===== src/rtl/cmd_pkg.sv =====
// cmd_pkg: command/reply byte constants, message lengths and FSM encoding for the command channel.
// Message lengths grow by one when CMD_REPLY_CHECKSUM_EN is defined.
package cmd_pkg;
    localparam logic [7:0] CMD_ON    = 8'd79;
    localparam logic [7:0] CMD_OFF   = 8'd111;
    localparam logic [7:0] CMD_QUERY = 8'd63;
    localparam logic [7:0] ACK_CHAR  = 8'd75;
    localparam logic [7:0] ERR_CHAR  = 8'd69;
    localparam logic [7:0] CR_CHAR   = 8'd13;
    localparam logic [7:0] LF_CHAR   = 8'd10;
    localparam logic [7:0] PWR_BASE  = 8'h30;
`ifdef CMD_REPLY_CHECKSUM_EN
    localparam logic [2:0] LEN_ACK = 3'd6;
    localparam logic [2:0] LEN_ERR = 3'd5;
`else
    localparam logic [2:0] LEN_ACK = 3'd5;
    localparam logic [2:0] LEN_ERR = 3'd4;
`endif
    typedef enum logic {IDLE, SEND} state_t;

    function automatic logic is_known(input logic [7:0] c);
        return c == CMD_ON || c == CMD_OFF || c == CMD_QUERY;
    endfunction
endpackage


===== src/rtl/cmd_reply_tx_byte_sel.sv =====
// reply_byte_sel: picks the reply byte for a given message index.
// The checksum slot is only reachable when the lengths include it (CMD_REPLY_CHECKSUM_EN).
module reply_byte_sel
    import cmd_pkg::*;
(
    input  logic [7:0] cmd,
    input  logic       rec,
    input  logic [2:0] idx,
    input  logic       pwr,
    input  logic [7:0] csum,
    output logic [7:0] data
);
    logic [2:0] len;
    always_comb begin
        len  = rec ? LEN_ACK : LEN_ERR;
        data = idx == len - 3'd1 ? LF_CHAR :
               idx == len - 3'd2 ? CR_CHAR :
               idx == 3'd0       ? (rec ? ACK_CHAR : ERR_CHAR) :
               idx == 3'd1       ? cmd :
               (idx == 3'd2 && rec) ? (PWR_BASE | {7'd0, pwr}) : csum;
    end
endmodule


===== src/rtl/cmd_reply_tx.sv =====
// cmd_reply_tx: turns each command byte into an ASCII reply streamed over valid/ready,
// with a one-deep pending slot; CMD_REPLY_CHECKSUM_EN adds an XOR byte before CR.
module cmd_reply_tx
    import cmd_pkg::*;
(
    input  logic       Clock,
    input  logic       Reset,
    input  logic [7:0] Cmd,
    input  logic       CmdValid,
    input  logic       ADCPower,
    output logic [7:0] TxData,
    output logic       TxValid,
    input  logic       TxReady,
    output logic       Busy,
    output logic       CmdDropped
);
    state_t     state_q, state_d;
    logic [7:0] cmd_q, cmd_d, pend_q, pend_d, csum_q, csum_d, sel_byte, nxt;
    logic [2:0] idx_q, idx_d, len;
    logic       rec_q, rec_d, pend_v_q, pend_v_d, pwr_q, pwr_d, stall_q, stall_d;
    logic       busy_q, busy_d, drop_q, drop_d, xfer, last, pwr_use;

    // Power is taken live on the first cycle a byte is shown, then frozen while stalled.
    assign pwr_use = stall_q ? pwr_q : ADCPower;

    reply_byte_sel u_sel (
        .cmd (cmd_q),
        .rec (rec_q),
        .idx (idx_q),
        .pwr (pwr_use),
        .csum(csum_q),
        .data(sel_byte)
    );

    always_comb begin
        len      = rec_q ? LEN_ACK : LEN_ERR;
        xfer     = state_q == SEND && TxReady;
        last     = xfer && idx_q == len - 3'd1;
        nxt      = (last && pend_v_q) ? pend_q : Cmd;
        state_d  = state_q;
        cmd_d    = cmd_q;
        rec_d    = rec_q;
        idx_d    = xfer ? idx_q + 3'd1 : idx_q;
        csum_d   = xfer ? csum_q ^ sel_byte : csum_q;
        pend_v_d = pend_v_q;
        pend_d   = pend_q;
        drop_d   = 1'b0;
        pwr_d    = pwr_use;
        stall_d  = state_q == SEND && !TxReady;
        if (state_q == IDLE || last) begin
            if ((last && pend_v_q) || CmdValid) begin
                state_d = SEND;
                cmd_d   = nxt;
                rec_d   = is_known(nxt);
                idx_d   = 3'd0;
                csum_d  = 8'd0;
            end else
                state_d = IDLE;
            if (last && pend_v_q) begin
                pend_v_d = CmdValid;
                pend_d   = Cmd;
            end
        end else if (CmdValid) begin
            drop_d   = pend_v_q;
            pend_v_d = 1'b1;
            pend_d   = pend_v_q ? pend_q : Cmd;
        end
        busy_d = state_d != IDLE || pend_v_d;
    end

    always_ff @(posedge Clock) begin
        if (Reset) begin
            state_q  <= IDLE;
            cmd_q    <= 8'd0;
            rec_q    <= 1'b0;
            idx_q    <= 3'd0;
            csum_q   <= 8'd0;
            pend_v_q <= 1'b0;
            pend_q   <= 8'd0;
            pwr_q    <= 1'b0;
            stall_q  <= 1'b0;
            busy_q   <= 1'b0;
            drop_q   <= 1'b0;
        end else begin
            state_q  <= state_d;
            cmd_q    <= cmd_d;
            rec_q    <= rec_d;
            idx_q    <= idx_d;
            csum_q   <= csum_d;
            pend_v_q <= pend_v_d;
            pend_q   <= pend_d;
            pwr_q    <= pwr_d;
            stall_q  <= stall_d;
            busy_q   <= busy_d;
            drop_q   <= drop_d;
        end
    end

    assign TxValid    = state_q == SEND;
    assign TxData     = TxValid ? sel_byte : 8'd0;
    assign Busy       = busy_q;
    assign CmdDropped = drop_q;
endmodule


===== config.mk =====
export PLATFORM = asap7
export DESIGN_NAME = cmd_reply_tx
export DESIGN_NICKNAME = d
export VERILOG_FILES = /design/src/rtl/cmd_pkg.sv /design/src/rtl/cmd_reply_tx_byte_sel.sv /design/src/rtl/cmd_reply_tx.sv
export SDC_FILE = /design/constraint.sdc
export NUM_CORES = 1
export LEC_CHECK = 0
export ABC_AREA = 1
export CORE_AREA = 2 2 10.1 10.3
export CORNER = TC
export CTS_CLUSTER_DIAMETER = 40
export DETAILED_ROUTE_END_ITERATION = 8
export DIE_AREA = 0 0 12.1 12.3
export DONT_BUFFER_PORTS = 1
export PLACE_DENSITY = 0.72
export SLEW_MARGIN = 20
export SYNTH_ARGS = -nofsm -noshare
export SYNTH_HDL_FRONTEND = slang
export SYNTH_HIERARCHICAL = 1
export SYNTH_MINIMUM_KEEP_SIZE = 0
export SYNTH_SLANG_ARGS = --single-unit

===== constraint.sdc =====
# times in ps, capacitances in fF
create_clock -name Clock -period 420 [get_ports Clock]
set_input_delay 42 -clock Clock [delete_from_list [all_inputs] [get_ports Clock]]
set_output_delay 42 -clock Clock [all_outputs]
set_load 2 [all_outputs]

===== asap7_excerpts/config.mk =====
# Excerpt of asap7/config.mk
# A value set with ?= is a default, which the design's own settings replace.
export DONT_USE_CELLS          = *x1p*_ASAP7* *xp*_ASAP7*
export DONT_USE_CELLS          += SDF* ICG*
export MIN_ROUTING_LAYER       ?= M2
export MIN_CLK_ROUTING_LAYER   ?= M4
export MAX_ROUTING_LAYER       ?= M7

===== asap7_excerpts/tech.lef =====
# Excerpt of asap7/lef/asap7_tech_1x_201209.lef
LAYER M2
  TYPE ROUTING ;
  DIRECTION HORIZONTAL ;
  WIDTH 0.018 ;
  PITCH 0.045 0.036 ;
END M2
LAYER M3
  TYPE ROUTING ;
  DIRECTION VERTICAL ;
  PITCH 0.036 ;
  WIDTH 0.018 ;
END M3
LAYER M4
  TYPE ROUTING ;
  DIRECTION HORIZONTAL ;
  PITCH 0.048 ;
  WIDTH 0.024 ;
END M4
LAYER M5
  TYPE ROUTING ;
  DIRECTION VERTICAL ;
  PITCH 0.048 ;
  WIDTH 0.024 ;
END M5
LAYER M6
  TYPE ROUTING ;
  DIRECTION HORIZONTAL ;
  PITCH 0.064 ;
  WIDTH 0.032 ;
END M6
LAYER M7
  TYPE ROUTING ;
  DIRECTION VERTICAL ;
  PITCH 0.064 ;
  WIDTH 0.032 ;
  TYPE ROUTING ;
  DIRECTION VERTICAL ;
END M7
# Excerpt of asap7/lef/asap7sc7p5t_28_R_1x_220121a.lef
SITE asap7sc7p5t
  CLASS CORE ;
  SIZE 0.054 BY 0.270 ;
END asap7sc7p5t

===== asap7_excerpts/setRC.tcl =====
# Excerpt of asap7/setRC.tcl
# kohm/um and fF/um, for estimates until the routed wires are extracted.
set_layer_rc -layer M2 -resistance 4.62311E-02 -capacitance 1.84542E-01
set_layer_rc -layer M3 -resistance 3.63251E-02 -capacitance 1.53955E-01
set_layer_rc -layer M4 -resistance 2.03083E-02 -capacitance 1.89434E-01
set_layer_rc -layer M5 -resistance 1.93005E-02 -capacitance 1.71593E-01
set_layer_rc -layer M6 -resistance 1.18619E-02 -capacitance 1.76146E-01
set_layer_rc -layer M7 -resistance 1.25311E-02 -capacitance 1.47030E-01
set_wire_rc -signal -resistance 3.23151E-02 -capacitance 1.73323E-01
set_wire_rc -clock -resistance 5.13971E-02 -capacitance 1.44549E-01

===== asap7_excerpts/cells.lib =====
/* Excerpt of the cell library that the flow read, with its values unchanged. It holds, for a
   selection of cell families, the type with the most total area after synthesis (run 1). Some cells
   of the worst setup path after layout (run 1) are included. Some of that path's arcs have their
   delay table, in full. The other tables are samples, cut to their first index points. All files
   have the units and conditions of the first. Other cells, attributes and tables are omitted. */
/* asap7/lib/NLDM/asap7sc7p5t_AO_RVT_TT_nldm_211120.lib.gz */
library (asap7sc7p5t_AO_RVT_TT_nldm_211120) {
  delay_model : table_lookup;
  capacitive_load_unit (1,ff);
  leakage_power_unit : "1pW";
  time_unit : "1ps";
  voltage_unit : "1V";
  nom_temperature : 25;
  nom_voltage : 0.7;
  operating_conditions (PVT_0P7V_25C) {
    process : 1;
    temperature : 25;
    voltage : 0.7;
  }
  power_lut_template (power_template_7x7_x1) {
    variable_1 : input_transition_time;
    variable_2 : total_output_net_capacitance;
  }
  cell (AOI21x1_ASAP7_75t_R) {
    area : 0.11664;
    leakage_power () {
      value : 126.959;
    }
    pin (Y) {
      direction : output;
      function : "(!A1 * !B) + (!A2 * !B)";
      max_capacitance : 23.04;
      internal_power () {
        related_pin : "B";
        when : "(!A1 * !A2)";
        rise_power (power_template_7x7_x1) {
          index_1 ("5, 10, 20");
          index_2 ("0.36, 0.72");
          values ( \
            "0.253657, 0.257604", \
            "0.247912, 0.252821", \
            "0.24765, 0.247589" \
          );
        }
      }
    }
    pin (A1) {
      direction : input;
      capacitance : 1.11252;
    }
    pin (A2) {
      direction : input;
      capacitance : 0.963289;
    }
    pin (B) {
      direction : input;
      capacitance : 1.13437;
    }
  }
}
/* asap7/lib/NLDM/asap7sc7p5t_SEQ_RVT_TT_nldm_220123.lib */
library (asap7sc7p5t_SEQ_RVT_TT_nldm_220123) {
  lu_table_template (delay_template_7x7) {
    variable_1 : input_net_transition;
    variable_2 : total_output_net_capacitance;
  }
  power_lut_template (passive_power_template_7x1) {
    variable_1 : input_transition_time;
  }
  cell (DFFHQNx1_ASAP7_75t_R) {
    area : 0.2916;
    leakage_power () {
      value : 229.737;
    }
    pin (QN) {
      direction : output;
      function : "IQN";
      max_capacitance : 46.08;
      timing () {
        related_pin : "CLK";
        timing_sense : non_unate;
        timing_type : rising_edge;
        cell_fall (delay_template_7x7) {
          index_1 ("5, 10, 20, 40, 80, 160, 320");
          index_2 ("0.72, 1.44, 2.88, 5.76, 11.52, 23.04, 46.08");
          values ( \
            "45.3965, 50.6291, 58.9449, 71.3712, 92.0028, 130.155, 205.035", \
            "47.1353, 52.3665, 60.6831, 73.1098, 93.7363, 131.906, 206.78", \
            "50.4067, 55.6394, 63.9543, 76.3841, 97.0178, 135.181, 210.049", \
            "56.0443, 61.2689, 69.5821, 82.014, 102.663, 140.816, 215.688", \
            "63.7522, 69.0054, 77.3232, 89.7627, 110.403, 148.556, 223.446", \
            "74.2208, 79.4393, 87.7537, 100.194, 120.85, 159.017, 233.905", \
            "88.24, 93.4425, 101.744, 114.199, 134.848, 173.039, 247.907" \
          );
        }
      }
    }
    pin (CLK) {
      direction : input;
      capacitance : 0.474736;
      internal_power () {
        when : "(!D * !QN)";
        fall_power (passive_power_template_7x1) {
          index_1 ("5, 10");
          values ( \
            "0.573837, 0.570405" \
          );
        }
      }
    }
    pin (D) {
      direction : input;
      capacitance : 0.558822;
    }
    ff (IQN,IQNN) {
      clocked_on : "CLK";
      next_state : "!D";
    }
  }
}
/* asap7/lib/NLDM/asap7sc7p5t_SIMPLE_RVT_TT_nldm_211120.lib.gz */
library (asap7sc7p5t_SIMPLE_RVT_TT_nldm_211120) {
  lu_table_template (delay_template_7x7_x1) {
    variable_1 : input_net_transition;
    variable_2 : total_output_net_capacitance;
  }
  cell (NAND2x1_ASAP7_75t_R) {
    area : 0.08748;
    leakage_power () {
      value : 91.2355;
    }
    pin (Y) {
      direction : output;
      function : "(!A) + (!B)";
      max_capacitance : 46.08;
    }
    pin (A) {
      direction : input;
      capacitance : 0.990183;
    }
    pin (B) {
      direction : input;
      capacitance : 0.990331;
    }
  }
  cell (NAND2x2_ASAP7_75t_R) {
    area : 0.1458;
    pin (Y) {
      direction : output;
      function : "(!A) + (!B)";
      max_capacitance : 92.16;
      timing () {
        related_pin : "A";
        timing_sense : negative_unate;
        timing_type : combinational;
        cell_fall (delay_template_7x7_x1) {
          index_1 ("5, 10, 20, 40, 80, 160, 320");
          index_2 ("1.44, 2.88, 5.76, 11.52, 23.04, 46.08, 92.16");
          values ( \
            "7.44226, 9.55739, 13.724, 22.0059, 38.5354, 71.5759, 137.668", \
            "8.75903, 10.8969, 15.0795, 23.3684, 39.9211, 72.9752, 139.046", \
            "10.524, 13.0343, 17.5274, 25.8367, 42.3793, 75.4706, 141.546", \
            "13.0704, 16.1821, 21.4643, 30.6183, 47.2899, 80.4041, 146.417", \
            "16.0607, 20.2998, 27.0578, 38.0637, 56.6664, 90.0525, 155.718", \
            "18.7953, 24.8894, 34.2498, 48.8534, 71.4222, 108.513, 175.372", \
            "19.6311, 28.3298, 41.7867, 62.012, 92.0841, 137.895, 212.646" \
          );
        }
      }
    }
    pin (A) {
      direction : input;
      capacitance : 1.92205;
    }
    pin (B) {
      direction : input;
      capacitance : 2.03952;
    }
  }
  cell (NOR2x1_ASAP7_75t_R) {
    area : 0.08748;
    pin (Y) {
      direction : output;
      function : "(!A * !B)";
      max_capacitance : 46.08;
      timing () {
        related_pin : "B";
        timing_sense : negative_unate;
        timing_type : combinational;
        cell_fall (delay_template_7x7_x1) {
          index_1 ("5, 10, 20, 40, 80, 160, 320");
          index_2 ("0.72, 1.44, 2.88, 5.76, 11.52, 23.04, 46.08");
          values ( \
            "7.43746, 9.9339, 14.7059, 24.0768, 42.7838, 80.1094, 154.764", \
            "9.06089, 11.5417, 16.4448, 25.7787, 44.5342, 81.8424, 156.466", \
            "11.6821, 14.8341, 19.867, 29.299, 48.0189, 85.2409, 159.968", \
            "15.2783, 19.5744, 26.2043, 36.3938, 55.0684, 92.5107, 166.811", \
            "20.1884, 25.9605, 35.1044, 48.7026, 69.7167, 107.044, 181.205", \
            "26.9752, 34.8514, 47.2917, 66.0905, 94.0984, 135.964, 210.14", \
            "36.3657, 47.0843, 63.6853, 89.4632, 127.108, 184.665, 268.804" \
          );
        }
      }
    }
    pin (A) {
      direction : input;
      capacitance : 1.00136;
    }
    pin (B) {
      direction : input;
      capacitance : 1.01718;
    }
  }
}

* Word-level counts from Yosys, hierarchy flattened *
Cells that the tools add are included.

storage, ports and cells
  logic and storage cells = 67
  memories kept = 0
  bits in read-only memories = 0
  RAM bits = 0
  bits in latches = 0
  flip-flop bits (word level) = 34

cells by class
  magnitude comparators = 0
  multiply operators = 0
  bitwise operators = 3
  shifts and indexed selects = 0
  reduce and logical (&&, ||, !) cells = 16
  add/subtract/negate cells = 3
  div/mod/pow operators = 0
  equality and inequality tests = 9
  mux-type cells = 25

operators by type and width
  kind                                              count
  two-way mux 8 bit                                 14
  == test 8 x 7 -> 1 bit, second input constant     2
  two-way mux 3 bit                                 3
  == test 8 x 6 -> 1 bit, second input constant     1
  bitwise XOR 8 bit                                 1
  two-way mux 1 bit                                 7
  == test 3 bit                                     2
  logical AND 1 bit                                 5
  logical OR 1 bit                                  5
  two-way mux 4 bit                                 1
  != test 2 x 1 -> 1 bit, second input constant     2
  adder 3 x 1 -> 3 bit, second input constant       1
  == test 3 x 1 -> 1 bit, second input constant     1
  == test 3 x 2 -> 1 bit, second input constant     1
  zero test 3 bit                                   1
  AND reduction 3 bit                               1
  OR reduction 3 bit                                1
  subtractor 3 x 1 -> 3 bit, second input constant  1
  subtractor 3 x 2 -> 3 bit, second input constant  1
  NOT 1 bit                                         2
  AND reduction 2 bit                               1
  nonzero test 2 bit                                1
  zero test 1 bit                                   1

* Depth between registers and ports, before layout *
Gate-level depths: netlist (run 1).

  depth in word-level cells = 11
  depth in mapped cells = 12
  depth with buffers taken out = 10

* By module *
Netlist (run 1), hierarchy kept.

by module, submodules not included
  module          sequential area each (µm²)  area each (µm²)  times used  cells each
  cmd_reply_tx    9.914                       27.950           1           224
  reply_byte_sel  0.000                       6.969            1           66

* Least setup slack after synthesis (run 1) *
No wires, ideal clock.

  path kind = reg-to-reg
  start point = reg idx_q[1]
  end point = reg csum_q[2]
  arrival = 291.8 ps
  cell stages (with the launch flop) = 12
  clock period less this slack = 309.4 ps
  path buffers = 1
  path slack = 110.6 ps
  path through = DFFHQNx1 BUFx12f INVx1 INVx5 NOR2x2 NAND2x2 OAI21x1 NOR2x1 AOI21x1 NAND2x1 XOR2x2 AND2x2

on the way
  word-level cells in the longest chain between the ends = 11
  elaborated cells on any way between the ends = 19
  those cells by class = 4 x eq/ne; 8 x mux; 1 x bitwise; 6 x reduce/logical

ends and longest elaborated chain
  item                    line                         text
  start, declared         cmd_reply_tx.sv:19           logic [2:0] idx_q, idx_d, len;
  start signal, assigned  cmd_reply_tx.sv:88           idx_q <= idx_d;
  == test 3 x 2 -> 1 bit  cmd_reply_tx_byte_sel.sv:20  (idx == 3'd2 && rec) ? (PWR_BASE | {7'd0, pwr}) : csum;
  logical AND 1 bit       cmd_reply_tx_byte_sel.sv:20
  two-way mux 8 bit       cmd_reply_tx_byte_sel.sv:20
  two-way mux 8 bit       cmd_reply_tx_byte_sel.sv:19  idx == 3'd1 ? cmd :
  two-way mux 8 bit       cmd_reply_tx_byte_sel.sv:18  idx == 3'd0 ? (rec ? ACK_CHAR : ERR_CHAR) :
  two-way mux 8 bit       cmd_reply_tx_byte_sel.sv:17  idx == len - 3'd2 ? CR_CHAR :
  two-way mux 8 bit *     cmd_reply_tx_byte_sel.sv:16  data = idx == len - 3'd1 ? LF_CHAR :
  via sel_byte[2]         cmd_reply_tx.sv:18           logic [7:0] cmd_q, cmd_d, pend_q, pend_d, csum_q, csum_d, sel_byte, nxt;
  bitwise XOR 8 bit *     cmd_reply_tx.sv:44           csum_d = xfer ? csum_q ^ sel_byte : csum_q;
  two-way mux 8 bit *     cmd_reply_tx.sv:44
  two-way mux 8 bit       cmd_reply_tx.sv:51           if ((last && pend_v_q) || CmdValid) begin
  two-way mux 8 bit *     cmd_reply_tx.sv:50           if (state_q == IDLE || last) begin
  end signal, assigned    cmd_reply_tx.sv:89           csum_q <= csum_d;
  end, declared           cmd_reply_tx.sv:18

The timed path passes the listed nets; every way through them passes the cells marked *.
A chain may end at the register's enable or synchronous reset.

* Worst setup path after layout (run 1) *
  start point = reg idx_q[0]
  end point = out TxData[2]

on the way
  word-level cells in the longest chain between the ends = 8
  elaborated cells on any way between the ends = 12
  those cells by class = 4 x eq/ne; 6 x mux; 2 x reduce/logical

ends and longest elaborated chain
  item                    line                         text
  == test 3 x 2 -> 1 bit  cmd_reply_tx_byte_sel.sv:20
  logical AND 1 bit       cmd_reply_tx_byte_sel.sv:20
  two-way mux 8 bit       cmd_reply_tx_byte_sel.sv:20
  two-way mux 8 bit       cmd_reply_tx_byte_sel.sv:19
  two-way mux 8 bit       cmd_reply_tx_byte_sel.sv:18
  two-way mux 8 bit       cmd_reply_tx_byte_sel.sv:17
  two-way mux 8 bit *     cmd_reply_tx_byte_sel.sv:16
  via sel_byte[2]         cmd_reply_tx.sv:18
  two-way mux 8 bit *     cmd_reply_tx.sv:100          assign TxData = TxValid ? sel_byte : 8'd0;
  end, declared           cmd_reply_tx.sv:11           output logic [7:0] TxData,

Marked as above.

* Cells and area after synthesis (run 1), for the excerpt's cell types *
cells by type
  cell              count  area of all instances (µm²)
  DFFHQNx1          34     9.914
  AOI21x1           28     3.266
  NAND2x1           31     2.712
  NOR2x1            19     1.662
  NAND2x2           8      1.166
  other types (29)  170    16.198
  all cells         290    34.919

* Cell delays on the worst setup path of the routed design (run 1) *
Extracted parasitics: loads include the wires, and delays are computed at the effective capacitance, not at the whole load.

launch
  path kind = reg-to-output
  clock arrival at the launching flip-flop = 50.4 ps

arc by arc
  cell      arc        transitions   wire delay to the input (ps)  input transition (ps)  output load (fF)  cell delay (ps)
  DFFHQNx1  CLK -> QN  rise -> fall  0.0                           31.4                   6.13              80.8
  INVx1     A -> Y     fall -> rise  0.3                           57.0                   8.73              57.6
  INVx2     A -> Y     rise -> fall  0.7                           87.5                   3.37              25.2
  NAND2x1   B -> Y     fall -> rise  0.2                           30.2                   3.94              30.4
  NAND2x2   A -> Y     rise -> fall  0.5                           48.6                   2.13              15.3
  OAI21x1   A2 -> Y    fall -> rise  0.1                           18.4                   3.86              26.0
  NOR2x1    B -> Y     rise -> fall  0.5                           44.0                   1.16              18.4
  AOI21x1   A2 -> Y    fall -> rise  0.1                           18.8                   1.73              18.0
  AND2x2    A -> Y     rise -> rise  0.1                           24.6                   2.17              25.8

at the end point
  arrival = 350.6 ps
  required time = 378.0 ps
  path slack = 27.4 ps

==> results of run 1 <==
-- layer usage --
layer | wire length, um | GRT usage (%) | part of all wire [%]
M7 | 0 | 0 | 0
M6 | 0 | 0 | 0
M5 | 11 | 1.157 | 2.1
M4 | 35 | 2.062 | 6.8
M3 | 246 | 8.959 | 48
M2 | 221 | 9.121 | 43
-- power by group through the flow --
stage / clock network [mW] / registers [mW] / logic [mW]
6_report: 0.0501 / 0.105 / 0.0362
5_1_grt: 0.0540 / 0.105 / 0.0384
4_1_cts: 0.0512 / 0.105 / 0.0365
3_5_place_dp: 0 / 0.109 / 0.0343
3_3_place_gp: 0 / 0.109 / 0.0342
2_1_floorplan: 0 / 0.108 / 0.0355
-- final timing paths --
check                         from                      to  slack, ps  cells after the start
max            idx_q[0]$_SDFF_PP0_               TxData[2]         27                      8
min                         Cmd[6]  pend_q[6]$_SDFFE_PP0P_          4                      3
max reg2reg    idx_q[0]$_SDFF_PP0_    csum_q[2]$_SDFF_PP0_         71                     10
min reg2reg  cmd_q[0]$_SDFFE_PP0P_   cmd_q[0]$_SDFFE_PP0P_         51                      1
-- registers in the layout (all words and copies together), names as in the netlist --
| signal | count |
|---|---|
| TxValid | 1 |
| pend_v_q | 1 |
| CmdDropped | 1 |
| pwr_q | 1 |
| stall_q | 1 |
| pend_q | 8 |
| csum_q | 8 |
| Busy | 1 |
| idx_q | 3 |
| rec_q | 1 |
| cmd_q | 8 |
-- cell usage in the layout (no fill, tap or decap), drive strengths merged, types with 2 or more instances in the layout --
| cell type | instances |
|---|---|
| INV | 59 |
| NAND2 | 39 |
| DFFHQN | 34 |
| AOI21 | 28 |
| AND2 | 22 |
| NOR2 | 22 |
| BUF | 18 |
| OAI21 | 16 |
| AO21 | 10 |
| XOR2 | 9 |
| NAND3 | 6 |
| OA211 | 6 |
| AND3 | 6 |
| NOR3 | 5 |
| OA21 | 5 |
| AOI211 | 4 |
| AND4 | 2 |
-- repair_timing --
action	in CTS	in global routing
setup endpoints to repair	0	2
endpoints found under the hold margin	15	0
hold buffers	10	0
resized for setup	0	1
-- worst max-delay path, stage by stage (launching register included) --
cell	delay, ps
DFFHQNx1	81
INVx1	58
INVx2	25
NAND2x1	30
NAND2x2	15
OAI21x1	26
NOR2x1	18
AOI21x1	18
AND2x2	26
-- logic make-up after synthesis --
group	count (synthesis)	share of synthesized area, %
AND/OR/NAND/NOR	104	30.65
XOR/XNOR	9	4.134
flip-flops	34	28.39
AO/OA/AOI/OAI	71	23.80
buffers and inverters	72	13.03
-- layout make-up --
class	count	area, um^2	share of cell area, %
Sequential cell	34	9.914	27.24
Inverter	58	2.799	7.692
Clock buffer	6	0.4811	1.322
Clock inverter	1	0.07290	0.2003
Timing Repair Buffer	12	0.9040	2.484
Multi-Input combinational cell	184	20.47	56.25
Tap cell	60	1.750	4.808
-- through the flow --
stage          worst slack (ps)  std cells
6_report                  27.36        355
3_3_place_gp              69.67        338
2_1_floorplan             110.6        290
5_1_grt                   11.43        355
3_5_place_dp              67.72        338
4_1_cts                   13.22        355
==> impl_metrics.toml, run 1 <==
[clock_network]
cts_made_buffers = 5
ctsRootBufferMaster = "BUFx2"
postCtsSetupRepairBufs = 0
source_to_sink_clock_delay_at_the_later_pin_of_the_worst_skew_pair_ps = 52
tritoncts = "built"
cts_num_sinks = 34
clockBufferDepth = 2
worst_setup_hold_path_clk_slew_ps = 32
max_h_tree_level = 2

[floorplanning]
num_rows = 30
initial_util_pct = 53.58
dieArea_um2 = 148.8
fp.coreArea_um2 = 65.17
dieHeight_um = 12.30
io-pin-count = 24
dieWidth_um = 12.10

[pwr]
maximum_vdd_drop_mv = 1.391
leak_pwr_nw = 30.66
sequentialPowerShare_pct = 54.8
clockPowerShare_pct = 26.2
cell_internal_pwr_mw = 0.1332
power_frac_comb_pct = 18.9
total_switching_power_mw = 0.05785
total_power_mw = 0.1911
powerDensity_nw_per_um2 = 5250
power.share.switching_pct = 30.28

[sta]
tightest_slew_ps = 125.7
rsz0062_at_grt = "no"
slew_violations = 0
max_slew_margin_pct = 60.71
max_clock_freq_mhz = 2547
worst_case_clock_skew_ps = 4.495
hold_ws_ps = 4.443
final.period_utilization_pct = 93.49
tns_ps = 0
timing.final.crit_period_ps = 392.6
timing.final.hold_violations = 0
endpoints_failing_setup = 0

[detailed_routing]
postRouteWirelength_um = 514
ant_nets = 0
drt_iter0_markers = 31
wire_per_inst_um = 1.448
post-route-drc-count = 0
first_pass_iters = 2
detailroute.via_count = 2049
avgViaCountPerCell = 5.772

[finish]
number_of_nets_at_the_end_of_the_flow = 308
flow.area_growth_from_synthesis_pct = 4.217
final_layout_size_suffix_gt1_share_pct = 28.47
finish.instance_area_um2 = 36.39
final_core_util_pct = 55.84
antenna-diode-count = 0
filler_cell_count = 365

[synth]
synth.top_cells.by_area = "DFFHQNx1, AOI21x1, NAND2x1, INVx1, OAI21x1"
post_synth_num_cell_types = 34
yosysSeqAreaShare_pct = 28.39
synthesis.instances = 290
synth-main-ff-cell = "DFFHQNx1"
netlist.area_leader.share_pct = 28.39
syn_area_um2 = 34.92
top_post_synthesis_cells_by_count = "INVx1, DFFHQNx1, NAND2x1"
ys_seq_elements = 34
postSynthAreaPerCell_um2 = 0.1204
yosysWarningCount = 33
ffs_w_async_s_r_synth_pct = 0
yosysTopAreaCell = "DFFHQNx1"
synth.most_common_cell = "INVx1"
synthesis.nets = 303

[place]
buffer_ports.inserted = 0
dpl_cell_area_um2 = 35.09
place.detailed.hpwl_um = 412.2
gp_congestion = 0.5623

[setup_path]
worst_ep_arrival_time_ps = 351
start_kind = "flip-flop"
cp-end-kind = "output port"
critical_path_class = "reg2out"
worst_ep_required_time_ps = 378
timing.critical_path.fanout_max = 9

[status]
status = "complete, no violations"

[global_route]
grt_util_all_layers_pct = 4.397
first_global_vias = 1997
grt_max_degree = 14
wire_length_of_the_first_global_routing_pass_um = 876
grt_remaining_overflow = 0

[flow_run]
max_cap_viols = 0

[min_path]
timing.hold.worst.class = "in2reg"
Power figures use the tool's default switching activity.
==> run 2, diff against run 1 <==
--- a/config.mk
+++ b/config.mk
@@ -10,2 +10,3 @@
 export CORNER = TC
+export CTS_BUF_LIST = BUFx16f_ASAP7_75t_R
 export CTS_CLUSTER_DIAMETER = 40
==> constraint.sdc (replaced) <==
# times in ps, capacitances in fF
create_clock -name Clock -period 420 [get_ports Clock]
set_input_delay 105 -clock Clock [delete_from_list [all_inputs] [get_ports Clock]]
set_output_delay 105 -clock Clock [all_outputs]
set_load 2 [all_outputs]
==> run 2 against run 1 <==
Compared with the run above:
- worst setup slack worse by 10 ps
- non-clock buffer count is 7 lower
- register-to-register slack improved by 6 ps
- combinational power is 4% lower
==> impl_metrics.toml, run 2 (same netlist as run 1, synthesis figures left out) <==
[status]
status = "complete, no violations"

[pwr]
maximum_vdd_drop_mv = 2.713
leak_pwr_nw = 32.68
powerDensity_nw_per_um2 = 7197

[min_path]
hold_path_depth = 1
worst_hold_startpoint = "cmd_q[2]$_SDFFE_PP0P_"
timing.hold.worst.class = "reg2reg"

[clock_network]
hold_buffers = 0
worst_setup_hold_path_clk_slew_ps = 10
clockBufferDepth = 2
cts_num_sinks = 34
postCtsSetupRepairBufs = 0
ctsRootBufferMaster = "BUFx16f"
source_to_sink_clock_delay_at_the_later_pin_of_the_worst_skew_pair_ps = 40
cts_made_buffers = 5
tritoncts = "built"
max_h_tree_level = 2
ctsResizeCount = 0

[finish]
register_area_um2 = 9.914
flow.area_growth_from_synthesis_pct = 6.388
antenna-diode-count = 0
reg.largest.list = "cmd_q: 8 flops, csum_q: 8 flops, pend_q: 8 flops"
most_used_cells_in_the_layout_excluding_fill_and_tap_cells = "INVx1, DFFHQNx1, NAND2x1, AOI21x1, AND2x2"
final_layout_size_suffix_gt1_share_pct = 26.99
multi_input_area_um2 = 20.47
mostFrequentLayoutCell = "INVx1"
filler_cell_count = 350
number_of_nets_at_the_end_of_the_flow = 301

[floorplanning]
num_rows = 30
io-pin-count = 24
dieHeight_um = 12.30
fp.coreArea_um2 = 65.17
dieArea_um2 = 148.8
dieWidth_um = 12.10
initial_util_pct = 53.58

[detailed_routing]
drt_iter0_markers = 42
ant_nets = 0
postRouteWirelength_um = 518
avgViaCountPerCell = 5.848
first_pass_iters = 2
post-route-drc-count = 0
detailroute.via_count = 2041
wire_per_inst_um = 1.484

[global_route]
grt_util_all_layers_pct = 4.523
wire_length_of_the_first_global_routing_pass_um = 890
first_global_vias = 1949
grt_remaining_overflow = 0
grt_max_degree = 14

[place]
gp_congestion = 0.5523
buffer_ports.inserted = 0
post-place-ws_ps = 45.90
place.detailed.hpwl_um = 422.7

[sta]
rsz0062_at_grt = "no"
tightest_slew_ps = 124.4
worst_case_clock_skew_ps = 2.261
max_clock_freq_mhz = 2483
hold_ws_ps = 52.73
endpoints_failing_setup = 0
timing.final.crit_period_ps = 402.7
max_slew_margin_pct = 61.11
final.period_utilization_pct = 95.88
timing.final.hold_violations = 0
final_critical_path_setup_slack_ps = 17.31
tns_ps = 0
slew_violations = 0

[setup_path]
start_kind = "flip-flop"
worst_ep_required_time_ps = 315
cpPeakStageDelay_ps = 53
timing.critical_path.from = "idx_q[0]$_SDFF_PP0_"
cp-end-kind = "output port"
timing.critical_path.fanout_max = 9
critical_path_class = "reg2out"
worstRegToRegCells = 8
critical_path_cell_count = 7
worst-path-buf-inv = 1
cp_common_cell = "NAND2x2"
cpLargestDelayFamily = "simple AND/OR/NAND/NOR gates"
reg2reg_from = "TxValid$_SDFF_PP0_"
worst_ep_arrival_time_ps = 298
path_cells = "INVx1 > NOR2x2 > NAND2x2 > AND2x4 > NAND2x2 > AOI21x1 > AND2x2"
worst_path_max_delay_cell = "DFFHQNx1"

[flow_run]
max_cap_viols = 0
-- run 2: cell types whose count changed in the layout (fill, tap and decap cells not counted) --
cell	change
BUFx2	-15
BUFx16f	+5
BUFx3	+3
INVx2	+3
BUFx4f	-1
INVx3	-1
-- run 2: final timing paths --
| kind | to | slack (ps) |
|---|---|---|
| min reg2reg | cmd_q[2]$_SDFFE_PP0P_ | 53 |
| max | TxData[7] | 17 |
| min | cmd_q[2]$_SDFFE_PP0P_ | 53 |
| max reg2reg | rec_q$_SDFFE_PP0P_ | 77 |
-- run 2: worst register-to-register path, delay by kind of cell (launching register included) --
kind	cells	stage delay, ps
buffers and inverters	1	38
DFF	1	63
and+or+nand+nor	3	118
AOI/OAI and AO/OA	4	118
-- run 2: per-stage QoR --
step	power [mW]	cells	utilization (%)	cell area (um^2)
finish	0.2674	349	57.00	37.15
floorplan	0.1439	290	-	34.92
global route	0.2751	349	57.00	37.15
global placement	0.1435	341	54.25	35.36
detailed placement	0.1438	341	54.25	35.36
CTS	0.2691	349	56.98	37.14
-- run 2: area by class of cell --
class	instances	area share, %
well taps	60	4.710
inverters	58	7.535
multi-input cells	184	55.10
repair buffers	5	1.177
flip-flops and latches	34	26.69
clock buffers	5	4.317
clock inverters	3	0.4710
-- run 2: per-layer routing --
metal  wire (um)  share of wire, %  vias to the layer above  global-route usage [%]
M2           218                42                     1072                   9.681
M3           245                47                       54                   8.918
M5            14               2.7                        0                   1.212
M7             0                 0                        -                       0
M6             0                 0                        0                       0
M1             -                 -                      899                       -
M4            39               7.5                       16                   2.142
-- run 2: power breakdown --
part,internal [mW],switching [mW]
logic,0.0134,0.0214
registers,0.103,0.00318
clock network,0.0838,0.0422
==> run 3, diff against run 2 <==
- CORE_AREA: 2 2 10.1 10.3 -> 2 2 9.8 10
- DIE_AREA: 0 0 12.1 12.3 -> 0 0 11.8 12
- PLACE_DENSITY: 0.72 -> 0.71
- SYNTH_HIERARCHICAL: 1 -> not set
- SYNTH_MINIMUM_KEEP_SIZE: 0 -> not set
==> run 3 against run 2 <==
Compared with the run above:
- combinational power fell by 8.3%
- clock power up 4%
- cell area decreased by 4.7%
- power up 0.95%
- global-route usage increased by 0.14 points
- routed wire length rose by 1.4%
- synthesized cell count is 14% lower
- die area fell by 4.9%
- worst setup slack worse by 9.6 ps
- worst hold slack lost 1.9 ps
- via count shrank 3.7%
- sequential power about the same
==> impl_metrics.toml, run 3 <==
[status]
status = "complete, no violations"

[synth]
yosysSeqAreaShare_pct = 31.06
postSynthAreaPerCell_um2 = 0.1282
synth.top_cells.by_area = "DFFHQNx1, OA21x2, AOI21x1, OAI21x1, NOR2x1"
yosysTopAreaCell = "DFFHQNx1"
synthesis.nets = 262
syn_area_um2 = 31.92
synthesis.instances = 249
netlist.area_leader.share_pct = 31.06
synth.most_common_cell = "INVx1"
ys_seq_elements = 34
top_post_synthesis_cells_by_count = "INVx1, DFFHQNx1, OA21x2"
synth-main-ff-cell = "DFFHQNx1"
post_synth_num_cell_types = 31
yosysWarningCount = 1
ffs_w_async_s_r_synth_pct = 0

[sta]
final.period_utilization_pct = 98.16
timing.final.crit_period_ps = 412.3
max_slew_margin_pct = 57.89
slew_violations = 0
endpoints_failing_setup = 0
tightest_slew_ps = 134.7
timing.final.hold_violations = 0
worst_case_clock_skew_ps = 2.377
hold_ws_ps = 50.88
final_critical_path_setup_slack_ps = 7.717
max_clock_freq_mhz = 2426

[clock_network]
ctsRootBufferMaster = "BUFx16f"
tritoncts = "built"
hold_buffers = 0
max_h_tree_level = 2
cts_made_buffers = 5
source_to_sink_clock_delay_at_the_later_pin_of_the_worst_skew_pair_ps = 40
clockBufferDepth = 2
cts_num_sinks = 34
worst_setup_hold_path_clk_slew_ps = 11

[place]
dpl_cell_area_um2 = 32.43
buffer_ports.inserted = 0
post-place-ws_ps = 29.05
place.detailed.hpwl_um = 413.7
placed_cell_count = 301
gp_congestion = 0.5755

[flow_run]
max_cap_viols = 0

[setup_path]
critical_path_class = "reg2out"
timing.critical_path.fanout_max = 5
reg2reg_setup_slack_ps = 75
cp-end-kind = "output port"
worstRegToRegCells = 6
start_kind = "flip-flop"
worstReg2RegEnd = "pend_q[7]$_SDFFE_PP0P_"
worst_ep_required_time_ps = 315
reg2reg_from = "TxValid$_SDFF_PP0_"
worst_ep_arrival_time_ps = 307

[floorplanning]
dieHeight_um = 12
dieArea_um2 = 141.6
fp.coreArea_um2 = 60.46
num_rows = 29
initial_util_pct = 52.79
io-pin-count = 24
dieWidth_um = 11.80

[detailed_routing]
detailroute.via_count = 1965
post-route-drc-count = 0
postRouteWirelength_um = 525
first_pass_iters = 4
wire_per_inst_um = 1.646
avgViaCountPerCell = 6.160
drt_iter0_markers = 59
ant_nets = 0

[pwr]
total_power_mw = 0.2699
powerDensity_nw_per_um2 = 7628
maximum_vdd_drop_mv = 2.293
leak_pwr_nw = 32.77

[finish]
filler_cell_count = 324
antenna-diode-count = 0
multi_input_area_um2 = 18.60
finalNonFillerCells = 319
most_used_cells_in_the_layout_excluding_fill_and_tap_cells = "INVx1, DFFHQNx1, OA21x2, AOI21x1"
register_area_um2 = 9.958
flow.area_growth_from_synthesis_pct = 10.87
mostFrequentLayoutCell = "INVx1"
reg.largest.list = "cmd_q: 8 flops, csum_q: 8 flops, pend_q: 8 flops"
finish.instance_area_um2 = 35.39
final_layout_size_suffix_gt1_share_pct = 34.10
number_of_nets_at_the_end_of_the_flow = 273

[global_route]
grt_max_degree = 17
grt_remaining_overflow = 0
grt_util_all_layers_pct = 4.664
first_global_vias = 1898
wire_length_of_the_first_global_routing_pass_um = 865

[min_path]
worst_hold_startpoint = "cmd_q[7]$_SDFFE_PP0P_"
timing.hold.worst.class = "reg2reg"
hold-path-endpoint = "cmd_q[7]$_SDFFE_PP0P_"
hold_path_depth = 1
-- run 3: cell types whose count changed in the layout (fill, tap and decap cells not counted), sizes merged, moves of 6 or more --
cell	previous run	this run
OA21	5	21
XOR2	9	3
AND2	22	11
BUF	10	18
OAI22	1	7
NAND2	39	20
AOI21	28	18
INV	61	46
-- run 3: through the flow --
step	TNS (ps)	utilization, %
after floorplan	0	-
after global placement	0	53.63
after detailed placement	0	53.63
after CTS	0	57.05
after global routing	-0.9510	58.52
final	0	58.52
-- run 3: how the worst max path moves through the flow --
stage	to	depth (start not counted)	start
floorplan	TxData[4]	8	idx_q[2]$_SDFF_PP0_
global placement	TxData[5]	8	idx_q[0]$_SDFF_PP0_
detailed placement	TxData[5]	8	idx_q[0]$_SDFF_PP0_
CTS	TxData[5]	8	idx_q[1]$_SDFF_PP0_
global route	TxData[4]	8	idx_q[0]$_SDFF_PP0_
finish	TxData[4]	8	idx_q[0]$_SDFF_PP0_
-- run 3: critical path, stage by stage (launching register included) --
cell,delay (ps)
DFFHQNx2,72
INVx4,16
NOR2x2,18
OR3x1,43
NAND2x1,25
INVx2,13
NAND2x1,25
NOR2x1,26
AND2x2,28
-- run 3: logic make-up after synthesis --
logic type                after synthesis  share of synthesized area [%]
buffers and inverters                  52                          11.01
and+or+nand+nor                        85                          29.69
DFF                                    34                          31.06
xor gates and xnor gates                3                          1.508
AOI/OAI and AO/OA                      75                          26.72
-- run 3: what timing repair did --
item / 4_1_cts / 5_1_grt
setup buffers: 2 / 8
endpoints found under the setup margin: 3 / 6
gates resized for setup: 3 / 3
pin swaps: 0 / 4
-- run 3: power breakdown --
part | switching [mW] | internal [mW] | total [mW]
logic | 0.0194 | 0.0125 | 0.0319
clock network | 0.0460 | 0.0854 | 0.131
registers | 0.00386 | 0.103 | 0.107
total | 0.0693 | 0.201 | 0.270
-- run 3: final cells by class --
cell class / instances / area share (%)
Clock inverter: 3 / 0.7005
Inverter: 43 / 5.892
Multi-Input combinational cell: 163 / 52.58
Sequential cell: 34 / 28.14
Tap cell: 58 / 4.780
Timing Repair Buffer: 13 / 3.379
Clock buffer: 5 / 4.532
-- run 3: per-layer routing --
metal / GRT usage [%] / vias up / wire, um
M2: 9.884 / 1037 / 212
M5: 1.775 / 0 / 20
M1: - / 827 / -
M4: 2.188 / 19 / 46
M3: 8.954 / 82 / 245
M6: 0 / 0 / 0
M7: 0 / - / 0
